[config.mk]
export PLATFORM = ihp-sg13g2
export DESIGN_NAME = ntt_stage_sequencer_flat
export DESIGN_NICKNAME = d
export VERILOG_FILES = /design/src/rtl/ntt_stage_sequencer_if.sv /design/src/rtl/ntt_stage_sequencer.sv /design/src/flat_wrapper.sv
export SDC_FILE = /design/constraint.sdc
export NUM_CORES = 1
export LEC_CHECK = 0
export ABC_AREA = 1
export BUFFER_PORTS_ARGS = -buffer_cell sg13g2_buf_4
export CAP_MARGIN = 5
export CORE_ASPECT_RATIO = 0.9
export CORE_UTILIZATION = 59
export DETAILED_ROUTE_END_ITERATION = 8
export PLACE_DENSITY_LB_ADDON = 0.1
export SLEW_MARGIN = 20
export SYNTH_ARGS = -nofsm -noshare
export SYNTH_HDL_FRONTEND = slang
export SYNTH_SLANG_ARGS = --single-unit
[constraint.sdc]
create_clock -name clk -period 4 [get_ports clk]
set_input_delay 0.4 -clock clk [delete_from_list [all_inputs] [get_ports clk]]
set_output_delay 0.4 -clock clk [all_outputs]
set_load 0.02 [all_outputs]
[src/rtl/ntt_stage_sequencer_if.sv]
// Control and memory/butterfly bus of the NTT stage sequencer.
// The master side is the sequencer. The slave side is the memory, the butterfly unit and the host.
interface ntt_stage_sequencer_if #(
   parameter int LOG_N = 8
);
   localparam int SW = (LOG_N > 1) ? $clog2(LOG_N) : 1;

   logic             start;
   logic             hold;
   logic             busy;
   logic             done;
   logic [SW-1:0]    stage;
   logic             mem_re;
   logic [LOG_N-1:0] mem_raddr_a;
   logic [LOG_N-1:0] mem_raddr_b;
   logic [LOG_N-1:0] tw_addr;
   logic             bf_valid_in;
   logic             mem_we;
   logic [LOG_N-1:0] mem_waddr_a;
   logic [LOG_N-1:0] mem_waddr_b;

   modport master (
      input  start, hold,
      output busy, done, stage, mem_re, mem_raddr_a, mem_raddr_b, tw_addr,
             bf_valid_in, mem_we, mem_waddr_a, mem_waddr_b
   );

   modport slave (
      output start, hold,
      input  busy, done, stage, mem_re, mem_raddr_a, mem_raddr_b, tw_addr,
             bf_valid_in, mem_we, mem_waddr_a, mem_waddr_b
   );
endinterface

[src/rtl/ntt_stage_sequencer.sv]
// In-place radix-2 NTT stage sequencer. It issues one butterfly pair per cycle, MSB pivot first.
// Write addresses replay the read addresses BF_LAT+1 cycles later, and the pipeline drains between stages.
module ntt_stage_sequencer #(
   parameter int LOG_N  = 8,
   parameter int BF_LAT = 3
) (
   input logic                   clk,
   input logic                   rst,
   ntt_stage_sequencer_if.master bus
);
   localparam int SW = (LOG_N > 1) ? $clog2(LOG_N) : 1;
   localparam int KW = LOG_N - 1;
   localparam int L  = BF_LAT + 1;
   localparam logic [KW-1:0] K_LAST = '1;
   localparam logic [SW-1:0] S_LAST = SW'(LOG_N - 1);

   typedef enum logic [1:0] {IDLE, ISSUE, DRAIN, DONE} state_t;

   state_t                   state_q, state_d;
   logic [SW-1:0]            s_q, s_d;
   logic [KW-1:0]            k_q, k_d;
   logic [L-1:0]             pv_q, pv_d;
   logic [L-1:0][LOG_N-1:0]  pa_q, pa_d;
   logic [L-1:0][LOG_N-1:0]  pb_q, pb_d;

   logic             issue;
   logic [SW-1:0]    pivot;
   logic [LOG_N-1:0] k_ext;
   logic [LOG_N-1:0] low_mask;
   logic [LOG_N-1:0] addr_a;
   logic [LOG_N-1:0] addr_b;
   logic [LOG_N-1:0] tw;

   // Insert a zero at the pivot bit of k to get the lower element. The upper element sets that bit.
   always_comb begin
      issue    = (state_q == ISSUE) && !bus.hold;
      pivot    = S_LAST - s_q;
      k_ext    = {1'b0, k_q};
      low_mask = (LOG_N'(1) << pivot) - LOG_N'(1);
      addr_a   = ((k_ext & ~low_mask) << 1) | (k_ext & low_mask);
      addr_b   = addr_a | (LOG_N'(1) << pivot);
      tw       = (LOG_N'(1) << s_q) + (k_ext >> pivot);
   end

   always_comb begin
      pv_d = {pv_q[L-2:0], issue};
      pa_d = {pa_q[L-2:0], (issue ? addr_a : LOG_N'(0))};
      pb_d = {pb_q[L-2:0], (issue ? addr_b : LOG_N'(0))};
   end

   always_comb begin
      state_d = state_q;
      s_d     = s_q;
      k_d     = k_q;
      case (state_q)
         IDLE: begin
            if (bus.start) begin
               state_d = ISSUE;
               s_d     = '0;
               k_d     = '0;
            end
         end
         ISSUE: begin
            if (issue) begin
               if (k_q == K_LAST) begin
                  state_d = DRAIN;
               end else begin
                  k_d = k_q + KW'(1);
               end
            end
         end
         DRAIN: begin
            // Only the final pair is left in the pipe and it is writing this cycle.
            if (pv_q[L-2:0] == '0) begin
               k_d = '0;
               if (s_q == S_LAST) begin
                  state_d = DONE;
               end else begin
                  state_d = ISSUE;
                  s_d     = s_q + SW'(1);
               end
            end
         end
         DONE: begin
            state_d = IDLE;
         end
         default: begin
            state_d = IDLE;
         end
      endcase
   end

   always_ff @(posedge clk or posedge rst) begin
      if (rst) begin
         state_q <= IDLE;
         s_q     <= '0;
         k_q     <= '0;
         pv_q    <= '0;
         pa_q    <= '0;
         pb_q    <= '0;
      end else begin
         state_q <= state_d;
         s_q     <= s_d;
         k_q     <= k_d;
         pv_q    <= pv_d;
         pa_q    <= pa_d;
         pb_q    <= pb_d;
      end
   end

   assign bus.busy        = (state_q == ISSUE) || (state_q == DRAIN);
   assign bus.done        = (state_q == DONE);
   assign bus.stage       = s_q;
   assign bus.mem_re      = issue;
   assign bus.mem_raddr_a = issue ? addr_a : '0;
   assign bus.mem_raddr_b = issue ? addr_b : '0;
   assign bus.tw_addr     = issue ? tw : '0;
   assign bus.bf_valid_in = pv_q[0];
   assign bus.mem_we      = pv_q[L-1];
   assign bus.mem_waddr_a = pa_q[L-1];
   assign bus.mem_waddr_b = pb_q[L-1];
endmodule

[src/flat_wrapper.sv]
// flat-port wrapper written by rule: the top's interface ports become plain ports
module ntt_stage_sequencer_flat 
#(
   parameter int LOG_N  = 8,
   parameter int BF_LAT = 3
)
  (clk, rst, bus_start, bus_hold, bus_busy, bus_done, bus_stage, bus_mem_re, bus_mem_raddr_a, bus_mem_raddr_b, bus_tw_addr, bus_bf_valid_in, bus_mem_we, bus_mem_waddr_a, bus_mem_waddr_b);
  ntt_stage_sequencer_if #(.LOG_N(LOG_N)) bus_i ();
  input logic clk;
  input logic rst;
  input wire logic [$bits(bus_i.start)-1:0] bus_start;
  input wire logic [$bits(bus_i.hold)-1:0] bus_hold;
  output wire logic [$bits(bus_i.busy)-1:0] bus_busy;
  output wire logic [$bits(bus_i.done)-1:0] bus_done;
  output wire logic [$bits(bus_i.stage)-1:0] bus_stage;
  output wire logic [$bits(bus_i.mem_re)-1:0] bus_mem_re;
  output wire logic [$bits(bus_i.mem_raddr_a)-1:0] bus_mem_raddr_a;
  output wire logic [$bits(bus_i.mem_raddr_b)-1:0] bus_mem_raddr_b;
  output wire logic [$bits(bus_i.tw_addr)-1:0] bus_tw_addr;
  output wire logic [$bits(bus_i.bf_valid_in)-1:0] bus_bf_valid_in;
  output wire logic [$bits(bus_i.mem_we)-1:0] bus_mem_we;
  output wire logic [$bits(bus_i.mem_waddr_a)-1:0] bus_mem_waddr_a;
  output wire logic [$bits(bus_i.mem_waddr_b)-1:0] bus_mem_waddr_b;
  assign bus_i.start = bus_start;
  assign bus_i.hold = bus_hold;
  assign bus_busy = bus_i.busy;
  assign bus_done = bus_i.done;
  assign bus_stage = bus_i.stage;
  assign bus_mem_re = bus_i.mem_re;
  assign bus_mem_raddr_a = bus_i.mem_raddr_a;
  assign bus_mem_raddr_b = bus_i.mem_raddr_b;
  assign bus_tw_addr = bus_i.tw_addr;
  assign bus_bf_valid_in = bus_i.bf_valid_in;
  assign bus_mem_we = bus_i.mem_we;
  assign bus_mem_waddr_a = bus_i.mem_waddr_a;
  assign bus_mem_waddr_b = bus_i.mem_waddr_b;
  ntt_stage_sequencer #(.LOG_N(LOG_N), .BF_LAT(BF_LAT)) u_core (.clk(clk), .rst(rst), .bus(bus_i));
endmodule
Word-level counts from Yosys, hierarchy flattened
Index checks and enable logic that the tools add are counted.
{ "word_totals": {"reg_bits": 80, "input_bits": 4, "out_inout_bits": 48, "elab_cells": 64} }
{ "classes": {"add_sub_neg": 5, "eq_ne": 11, "n_shift": 3, "mux": 18, "bitwise_logic": 5, "reduce_logical": 10} }
{ "op_table": {"columns": ["operator", "count"], "rows": [
  ["$mux W7", 4],
  ["$mux W8", 3],
  ["$pmux W7 S3", 1],
  ["$or A8 B8 Y8", 2],
  ["$shl A1 B3 Y8 const A", 2],
  ["$mux W2", 5],
  ["$mux W3", 3],
  ["$add A8 B8 Y8", 1],
  ["$and A7 B8 Y8", 1],
  ["$ne A2 B2 Y1 const B", 4],
  ["$pmux W2 S4", 1],
  ["$reduce_and A4 Y1", 2],
  ["$shr A7 B3 Y8", 1],
  ["$sub A8 B2 Y8 const B", 1],
  ["$add A7 B1 Y7 const B", 1],
  ["$and A7 B7 Y7", 1],
  ["$eq A7 B7 Y1 const B", 1],
  ["$not A7 Y7", 1],
  ["$pmux W3 S2", 1],
  ["$reduce_and A5 Y1", 1],
  ["$eq A2 B2 Y1 const B", 2],
  ["$ne A2 B1 Y1 const B", 2],
  ["$add A3 B1 Y3 const B", 1],
  ["$eq A3 B3 Y1 const B", 1],
  ["other kinds (9)", 9]
]} }

Depth between registers and ports, before layout
Gate-level depths: netlist of the first run.
{ "depth": {"depth_word": 8, "mapped_depth": 10, "depth_no_buf": 9} }

Least setup slack after synthesis of the first run
No wires, ideal clock.
{ "synth_timing": {"path_type": "input to output", "from": "input bus_hold", "to": "output bus_mem_raddr_b[1]", "t_arrival_ps": 1185, "required_ps": 3600, "slack_ps": 2415, "cell_stages": 7, "n_path_buf": 1, "path_cell_list": "nor2_2 > inv_4 > nor2_1 > nand2_1 > nand2_1 > a21o_1 > buf_1"} }
{ "synth_lines": {"columns": ["item", "line_no", "source"], "rows": [
  ["from (decl)", "flat_wrapper.sv:12", "input wire logic [$bits(bus_i.hold)-1:0] bus_hold;"],
  ["to (decl)", "flat_wrapper.sv:18", "output wire logic [$bits(bus_i.mem_raddr_b)-1:0] bus_mem_raddr_b;"]
]} }

Worst setup path after layout of the first run
{ "layout_timing": {"from": "register u_core.s_q[0] (netlist: u_core.bus.stage[0])", "to": "output bus_mem_raddr_b[1]"} }
{ "layout_between": {"elab_chain_cells": 8, "word_cells_on_any_way": 9, "cone_classes": "2 x add/sub; 1 x shift; 1 x mux; 5 x bitwise"} }
{ "layout_rtl": {"columns": ["item", "line_no", "source"], "rows": [
  ["from (decl)", "ntt_stage_sequencer.sv:20", "logic [SW-1:0] s_q, s_d;"],
  ["from (signal assigned)", "ntt_stage_sequencer.sv:96", "s_q <= '0;"],
  ["from (signal assigned)", "ntt_stage_sequencer.sv:103", "s_q <= s_d;"],
  ["$sub A3 B3 Y3 (*)", "ntt_stage_sequencer.sv:37", "pivot = S_LAST - s_q;"],
  ["$shl A1 B3 Y8 (*)", "ntt_stage_sequencer.sv:39, ntt_stage_sequencer.sv:41", null],
  ["$sub A8 B2 Y8", "ntt_stage_sequencer.sv:39", "low_mask = (LOG_N'(1) << pivot) - LOG_N'(1);"],
  ["$not A7 Y7", "ntt_stage_sequencer.sv:40", "addr_a = ((k_ext & ~low_mask) << 1) | (k_ext & low_mask);"],
  ["$and A7 B7 Y7", "ntt_stage_sequencer.sv:40", null],
  ["$or A8 B8 Y8", "ntt_stage_sequencer.sv:40", null],
  ["$or A8 B8 Y8 (*)", "ntt_stage_sequencer.sv:41", "addr_b = addr_a | (LOG_N'(1) << pivot);"],
  ["$mux W8 (*)", "ntt_stage_sequencer.sv:116", "assign bus.mem_raddr_b = issue ? addr_b : '0;"]
]} }
Mark *: on every way between the ends. The rest lies on a longest branch, timed or not.

==> metrics, run 1 <==
die area 17,400 um2; Netlist cell types 23; Pre-antenna DRT Iters 5; routability cong. 0.473; kind of end point of the critical path output pin; Final Cell Area 6630 um2; RSZ-0062 raised after global routing no; Area Growth Syn to Fin 19.7%; Post-CTS Setup Bufs 0; clock latency on the worst-skew pair 320 ps; CP max-delay cell dfrbpq_1; Antenna Nets Post-Route 0; final cell count without fillers 345; violated checks max-fanout violations; routed length per instance 24.0 um; IO Port Bufs 51; Root Driver buf_4; Leakage Power 189 nW; GRT overflow 0; vias in the first global route 1,966; peak supply drop 2.75 mV; first-pass GRT wire length 13,100 um; number of max-slew violations in the final report 0; post-route setup slack 2030 ps; initial antenna violation count 0; most frequent cells in the layout dfrbpq_1 (80), buf_4 (52), nand2_1 (41), inv_1 (29), nor2_1 (28); reg2reg setup slack 2680 ps; largest net degree at the start of global routing 17; # Taps 0; share of layout cells above drive strength 1 24.1%; mapped cell area 5540 um2; Final Core Density 74.9%; Arr. time, crit path 1570 ps; min-delay worst type flop to flop; syn_area_per_cell 19.9 um2; die height 127 um; post-cts resize count 0; dpl ws 2300 ps; vias per cell 5.79; Seq/Total Area, Yosys 70.8%; Req. time, crit path 3600 ps; worst stage delay on the critical path 200 ps; most common cell after layout, fill and taps aside dfrbpq_1; final setup fails 0; power density over cell area 307 nW/um2; Startpoint Class flop; area share of the largest cell type after synthesis 70.8%; Yosys top cell by area dfrbpq_1; cts hold-fix bufs 0; Die W 137 um; number of synthesis warnings 1; Clock Tree Buf Depth 2; Max Cap Violations 0; setup TNS 0 ps; max-fanout violation count 1; antenna cell count 0; row cnt 23; initial core utilization 62.6%; Post-Route WL 8260 um; ranking of synthesized cells by area dfrbpq_1 (71%), nand2_1 (5.4%), nor2_1 (3.7%), nand3_1 (2.9%), inv_1 (2.9%); Slew headroom 90.1%; minimum clock period 1970 ps; Core ar. 8850 um2; period utilization 49.3%; clock-pin slew on the worst setup and hold paths 30 ps; Placed Instances 328; Num Clock Sinks 80; H-Tree Level Count 4; CP Cell Sequence buf_1, nand2_2, nor2_1, inv_1, nor2_1, nand2_1, nand2_1, a21o_1, buf_4; I/O pin cnt 52; critical path class flop to output pin; fmax 507 MHz; final hold vios 0; clk_skew 3.81 ps; status finished, violations left; GRT Overall Usage 6.91%; Total Nets Final 351; syn_nets 282; DRC 0; placed cell areas 6230 um2; Least-Margin Pin Slew 248 ps; CTS tree built; fillcell total 364; CP Max Fanout 7; DRT iter0 DRCs 144; post-synthesis register bit count 80; Num CTS Buffers 17; Mapped Cells 278; Post-DP HPWL 6380 um; via count 1,999
per-stage QoR:
stage               power, mW  hold WS, ps
floorplan                1.45          184
CTS                      2.05          191
global route             2.11          188
finish                   2.03          191
global placement         1.55          184
detailed placement       1.56          184
cells by family after synthesis:
group,count (synthesis),share of synthesized area (%)
AOI/OAI and AO/OA,28,4.88
and+or+nand+nor,117,17.5
DFF,80,70.8
buffers and inverters,53,6.82
cell usage after synthesis:
library cell,number
nand2_2,6
nand2b_1,7
inv_4,3
nor2_2,3
nand2_1,41
nand4_1,1
o21ai_1,15
buf_2,1
nor3_2,1
dfrbpq_1,80
a22oi_1,5
and3_1,1
a21o_1,2
nor2b_2,1
inv_1,29
nor2b_1,1
nor3_1,9
inv_2,1
nor2_1,28
buf_8,2
a21oi_1,6
buf_1,17
nand3_1,18
report_power, final:
group          switching [mW]  internal, mW
combinational           0.208         0.111
sequential             0.0329          1.20
clock                   0.182         0.300
area by class of cell:
class / count / area [um2] / share of cell area (%)
repair buffers: 70 / 878 / 13.3
multi-input cells: 145 / 1240 / 18.7
inverters: 33 / 198 / 2.98
clock buffers: 17 / 392 / 5.91
flip-flops and latches: 80 / 3920 / 59.1
metal layers:
metal / vias up / GRT usage [%] / wire [um] / part of all wire [%]
Metal2: 858 / 20.0 / 4880 / 59
Metal4: 0 / 0.358 / 382 / 4.6
Metal5: - / 0 / 0 / 0
Metal1: 1073 / - / - / -
Metal3: 68 / 8.98 / 3010 / 36
sequential cells by signal (all words and copies together), names as in the netlist:
name / count
u_core.bus.mem_waddr_b: 8
u_core.pb_d: 24
u_core.bus.stage: 3
u_core.pv_q: 4
u_core.state_q: 2
u_core.bus.mem_waddr_a: 8
u_core.pa_d: 24
u_core.k_q: 7
path summary, 6_finish.rpt:
check	from	end	depth (start not counted)
max in group asynchronous	rst	u_core.pb_d[13]	6
min in group asynchronous	rst	u_core.pa_d[18]	2
hold reg to reg	u_core.pb_d[27]	u_core.bus.mem_waddr_b[3]	0
setup / recovery	u_core.bus.stage[0]	bus_mem_raddr_b[1]	9
hold / removal	u_core.pb_d[27]	u_core.bus.mem_waddr_b[3]	0
setup reg to reg	u_core.state_q[1]	u_core.k_q[1]	10
critical path, delay by kind of cell, from the launching register on:
family / cells / cell delay [ps]
flip-flops: 1 / 200
buffers and inverters: 3 / 370
AO/OA/AOI/OAI: 1 / 100
AND/OR/NAND/NOR: 5 / 590
Power figures use the tool's default switching activity.
==> run 2: changes to the inputs <==
--- a/config.mk
+++ b/config.mk
@@ -9,7 +9,7 @@
 export BUFFER_PORTS_ARGS = -buffer_cell sg13g2_buf_4
 export CAP_MARGIN = 5
 export CORE_ASPECT_RATIO = 0.9
-export CORE_UTILIZATION = 59
+export CORE_UTILIZATION = 55
 export DETAILED_ROUTE_END_ITERATION = 8
 export PLACE_DENSITY_LB_ADDON = 0.1
 export SLEW_MARGIN = 20
==> constraint.sdc (replaced) <==
create_clock -name clk -period 1.9 [get_ports clk]
set_input_delay 0.19 -clock clk [delete_from_list [all_inputs] [get_ports clk]]
set_output_delay 0.19 -clock clk [all_outputs]
set_load 0.02 [all_outputs]
==> metrics, run 2 (synthesis gave the netlist of run 1 again) <==
I/O pin cnt 52 (unchanged); violated checks max-fanout violations (unchanged); setup TNS 0 ps (unchanged); critical path class flop to output pin (unchanged); number of max-slew violations in the final report 0 (unchanged); vias in the first global route 1,980 (was 1,966); CP Max Fanout 8 (was 7); peak supply drop 6.34 mV (was 2.75 mV); initial core utilization 58.0% (was 62.6%); Startpoint Class flop (unchanged); clock latency on the worst-skew pair 330 ps (was 320 ps); Clock Tree Buf Depth 2 (unchanged); IO Port Bufs 51 (unchanged); initial antenna violation count 0 (unchanged); Arr. time, crit path 1540 ps (was 1570 ps); clk_skew 8.05 ps (was 3.81 ps); die area 18,300 um2 (was 17,400 um2); Post-Route WL 8390 um (was 8260 um); kind of end point of the critical path output pin (unchanged); Area Growth Syn to Fin 20.8% (was 19.7%); hold_ws 45.6 ps (was 191 ps); largest net degree at the start of global routing 17 (unchanged); Least-Margin Pin Slew 261 ps (was 248 ps); most common cell after layout, fill and taps aside dfrbpq_1 (unchanged); Final Power 4.30 mW (was 2.03 mW); H-Tree Level Count 4 (unchanged); period utilization 91.2%; Root Driver buf_4 (unchanged); Die W 141 um (was 137 um); CP max-delay cell dfrbpq_1 (unchanged); antenna cell count 0 (unchanged); Req. time, crit path 1710 ps (was 3600 ps); status finished, violations left (unchanged); final setup fails 0 (unchanged); cts hold-fix bufs 0 (unchanged); Total Nets Final 359 (was 351); routed length per instance 23.8 um (was 24.0 um); Antenna Nets Post-Route 0 (unchanged); via count 2,001 (was 1,999); Slew headroom 89.6% (was 90.1%); Leakage Power 223 nW (was 189 nW); Core ar. 9540 um2 (was 8850 um2); final hold vios 0 (unchanged); first-pass GRT wire length 13,300 um (was 13,100 um); die height 130 um (was 127 um); power density over cell area 642 nW/um2 (was 307 nW/um2); share of layout cells above drive strength 1 24.4% (was 24.1%); Pre-antenna DRT Iters 4 (was 5); routability cong. 0.478 (was 0.473); row cnt 24 (was 23); most frequent cells in the layout dfrbpq_1 (80), buf_4 (52), nand2_1 (41), inv_1 (28), nor2_1 (28) (was dfrbpq_1 (80), buf_4 (52), nand2_1 (41), inv_1 (29), nor2_1 (28)); Num CTS Buffers 17 (unchanged); CP Cell Sequence inv_4, nand2_2, nor2_2, inv_4, buf_1, nor2_2, inv_2, o21ai_1, buf_4 (was buf_1, nand2_2, nor2_1, inv_1, nor2_1, nand2_1, nand2_1, a21o_1, buf_4); clock-pin slew on the worst setup and hold paths 40 ps (was 30 ps); worst stage delay on the critical path 240 ps (was 200 ps); Max Cap Violations 0 (unchanged); minimum clock period 1730 ps; Num Clock Sinks 80 (unchanged); fmax 577 MHz; GRT Overall Usage 6.61% (was 6.91%); vias per cell 5.67 (was 5.79); # Taps 0 (unchanged); CTS tree built (unchanged); GRT overflow 0 (unchanged); DRC 0 (unchanged); Post-DP HPWL 6290 um (was 6380 um); min-delay worst type primary input to flop (was flop to flop); RSZ-0062 raised after global routing no (unchanged); DRT iter0 DRCs 129 (was 144); max-fanout violation count 1 (unchanged)
run 2: routing by layer:
| metal | wire (um) | global-route usage [%] |
|---|---|---|
| Metal5 | 32 | 0 |
| Metal4 | 374 | 0.346 |
| Metal3 | 3160 | 9.10 |
| Metal2 | 4820 | 18.0 |
run 2: through the flow:
| stage | util [%] | instances | setup slack (ps) | instance area (um2) |
|---|---|---|---|---|
| finish | 70.1 | 353 | 167 | 6690 |
| CTS | 69.7 | 348 | 95.7 | 6650 |
| global placement | 65.6 | 331 | 522 | 6260 |
| floorplan | - | 278 | 114 | 5540 |
| detailed placement | 65.6 | 331 | 452 | 6260 |
| global route | 70.1 | 353 | 6.60 | 6690 |
run 2: worst paths after layout:
path,slack [ps],to,start,cells past startpoint
worst max-delay path,170,bus_mem_raddr_b[4],u_core.state_q[1],9
worst min-delay path,50,u_core.pv_q[0],bus_hold,2
worst max register to register,630,u_core.k_q[1],u_core.state_q[1],10
worst min register to register,190,u_core.pb_d[22],u_core.pb_d[14],0
max in group asynchronous,1180,u_core.k_q[1],rst,5
min in group asynchronous,150,u_core.bus.mem_waddr_a[2],rst,2
run 2: report_power, final:
group	total, mW	switching (mW)	internal [mW]
clock network	1.02	0.386	0.633
logic	0.686	0.441	0.246
registers	2.59	0.0667	2.53
total	4.30	0.893	3.40
run 2: layout make-up:
type	instances	area, um2
Sequential cell	80	3920
Fill cell	443	2850
Multi-Input combinational cell	145	1240
Timing Repair Buffer	78	940
Clock buffer	17	392
Inverter	33	200
run 2: worst max-delay path, delay by kind of cell (launching register included):
| family | cells | cell delay (ps) |
|---|---|---|
| buffers and inverters | 5 | 460 |
| and+or+nand+nor | 3 | 370 |
| DFF | 1 | 240 |
| AOI/OAI and AO/OA | 1 | 130 |
run 2: what timing repair did:
item	in CTS	in global routing
endpoints found under the setup margin	0	6
setup buffers	0	5
gates resized for setup	0	1
==> run 3: changes to the inputs <==
--- a/config.mk
+++ b/config.mk
@@ -9,8 +9,10 @@
 export BUFFER_PORTS_ARGS = -buffer_cell sg13g2_buf_4
 export CAP_MARGIN = 5
 export CORE_ASPECT_RATIO = 0.9
+export CORE_MARGIN = 20
 export CORE_UTILIZATION = 55
 export DETAILED_ROUTE_END_ITERATION = 8
+export HOLD_SLACK_MARGIN = 0.1
 export PLACE_DENSITY_LB_ADDON = 0.1
 export SLEW_MARGIN = 20
 export SYNTH_ARGS = -nofsm -noshare
==> metrics, run 3 (synthesis gave the netlist of run 1 again) <==
Post-Route WL 8490 um (was 8390 um); most frequent cells in the layout dfrbpq_1 (80), buf_4 (52), nand2_1 (41), inv_1 (29), nor2_1 (28) (was dfrbpq_1 (80), buf_4 (52), nand2_1 (41), inv_1 (28), nor2_1 (28)); die area 19,700 um2 (was 18,300 um2); Clock power frac 23.6% (was 23.7%); clock latency on the worst-skew pair 320 ps (was 330 ps); number of max-slew violations in the final report 0 (unchanged); Area Growth Syn to Fin 20.5% (was 20.8%); post-cts resize count 0 (unchanged); largest net degree at the start of global routing 17 (unchanged); Pre-antenna DRT Iters 4 (unchanged); final setup fails 0 (unchanged); Comb power frac 15.7% (was 16.0%); RR Startpoint u_core.state_q[1] (unchanged); via count 2,037 (was 2,001); DRC 0 (unchanged); most common cell after layout, fill and taps aside dfrbpq_1 (unchanged); Startpoint Class flop (unchanged); Sequential Power Share 60.7% (was 60.3%); final hold vios 0 (unchanged); setup TNS 0 ps (unchanged); reg2reg setup slack 650 ps (was 630 ps); reg2reg path depth 8 (was 10); IO Port Bufs 51 (unchanged); clk_skew 3.31 ps (was 8.05 ps); Least-Margin Pin Slew 223 ps (was 261 ps); Clock Tree Buf Depth 2 (unchanged); Psw 882 uW (was 893 uW); critical path class flop to output pin (unchanged); vias in the first global route 2,051 (was 1,980); routability cong. 0.481 (was 0.478); initial antenna violation count 0 (unchanged); internal power 3.40 mW (about the same); I/O pin cnt 52 (unchanged); switching part of the total 20.6% (was 20.8%); RSZ-0062 raised after global routing no (unchanged); routed length per instance 24.2 um (was 23.8 um); Arr. time, crit path 1580 ps (was 1540 ps); GRT overflow 0 (unchanged); Leakage Power 223 nW (about the same); die height 135 um (was 130 um); final cell count without fillers 350 (was 353); kind of end point of the critical path output pin (unchanged); GRT Overall Usage 6.27% (was 6.61%); Total Nets Final 356 (was 359); Slew headroom 91.1% (was 89.6%); Core ar. 9540 um2 (unchanged); antenna cell count 0 (unchanged); violated checks max-fanout violations (unchanged); share of layout cells above drive strength 1 23.7% (was 24.4%); Post-DP HPWL 6680 um (was 6290 um); fmax 566 MHz (was 577 MHz); Num Clock Sinks 80 (unchanged); period utilization 93.0% (was 91.2%); minimum clock period 1770 ps (was 1730 ps); first-pass GRT wire length 13,600 um (was 13,300 um); H-Tree Level Count 4 (unchanged); Max Cap Violations 0 (unchanged); Req. time, crit path 1710 ps (about the same); max-fanout violation count 1 (unchanged); Num CTS Buffers 17 (unchanged); CP Max Fanout 8 (unchanged); DRT iter0 DRCs 88 (was 129); CTS tree built (unchanged); row cnt 24 (unchanged); Die W 146 um (was 141 um); peak supply drop 7.10 mV (was 6.34 mV); R2R Path End u_core.pb_d[12] (was u_core.k_q[1]); Placed Instances 329 (was 331); Root Driver buf_4 (unchanged); status finished, violations left (unchanged); Final Core Density 70.0% (was 70.1%); min-delay worst type primary input to asynchronous set/reset pin (was primary input to flop); power density over cell area 642 nW/um2 (about the same); Antenna Nets Post-Route 0 (unchanged); Final Power 4.28 mW (was 4.30 mW); vias per cell 5.82 (was 5.67); # Taps 0 (unchanged); clock-pin slew on the worst setup and hold paths 30 ps (was 40 ps); initial core utilization 58.0% (unchanged)
## run 3: changes by cell type in the layout (fill, tap and decap cells not counted), sizes merged
cell         change
dlygate4sd3      +1
buf              -4
## run 3: layout make-up
cell class                      instances  area, um2
Sequential cell                        80       3920
Fill cell                             445       2860
Multi-Input combinational cell        145       1240
Timing Repair Buffer                   75        924
Clock buffer                           17        392
Inverter                               33        198
## run 3: critical path, cell delays in order, from the launching register on
cell and delay, ps:
dfrbpq_1 230, inv_4 50, nand2_2 70, nor2_2 140, inv_4 50, buf_1 130
nor2_2 110, inv_1 130, o21ai_1 180, buf_4 160
## run 3: worst max path at each step
stage / start / endpoint / slack (ps)
2_1_floorplan: rst / u_core.bus.mem_waddr_a[0] / 110
5_1_grt: u_core.state_q[1] / bus_mem_raddr_b[4] / 1
3_3_place_gp: u_core.state_q[1] / bus_mem_raddr_b[5] / 530
4_1_cts: u_core.state_q[1] / bus_mem_raddr_b[4] / 80
3_5_place_dp: u_core.state_q[1] / bus_mem_raddr_b[4] / 440
6_report: u_core.state_q[1] / bus_mem_raddr_b[4] / 130
## run 3: power groups by stage
stage               sequential [mW]  combinational (mW)  clock [mW]
detailed placement             2.62               0.668           0
finish                         2.60               0.673        1.01
CTS                            2.60               0.671        1.04
global placement               2.62               0.657           0
global route                   2.61               0.753        1.09
floorplan                      2.63               0.419           0
## run 3: timing repair
| action | 4_1_cts | 5_1_grt |
|---|---|---|
| hold endpoints to repair | 1 | 0 |
| hold buffers | 1 | 0 |
| setup endpoints to repair | 0 | 3 |
| setup buffers | 0 | 3 |
## run 3: stage by stage
step                      hold WS, ps  setup slack (ps)  instance area, um2
after floorplan                   184               114                5540
after global placement            184               528                6240
after detailed placement          184               440                6240
after CTS                         168              76.1                6650
after global routing              171              1.29                6670
final                             163               133                6670
## run 3: per-layer routing
metal	routed length, um	share of wire [%]	up-vias	global-route usage (%)
Metal1	-	-	1082	-
Metal2	5040	59	910	17.9
Metal3	3170	37	45	8.50
Metal4	278	3.3	0	0
Metal5	0	0	-	0
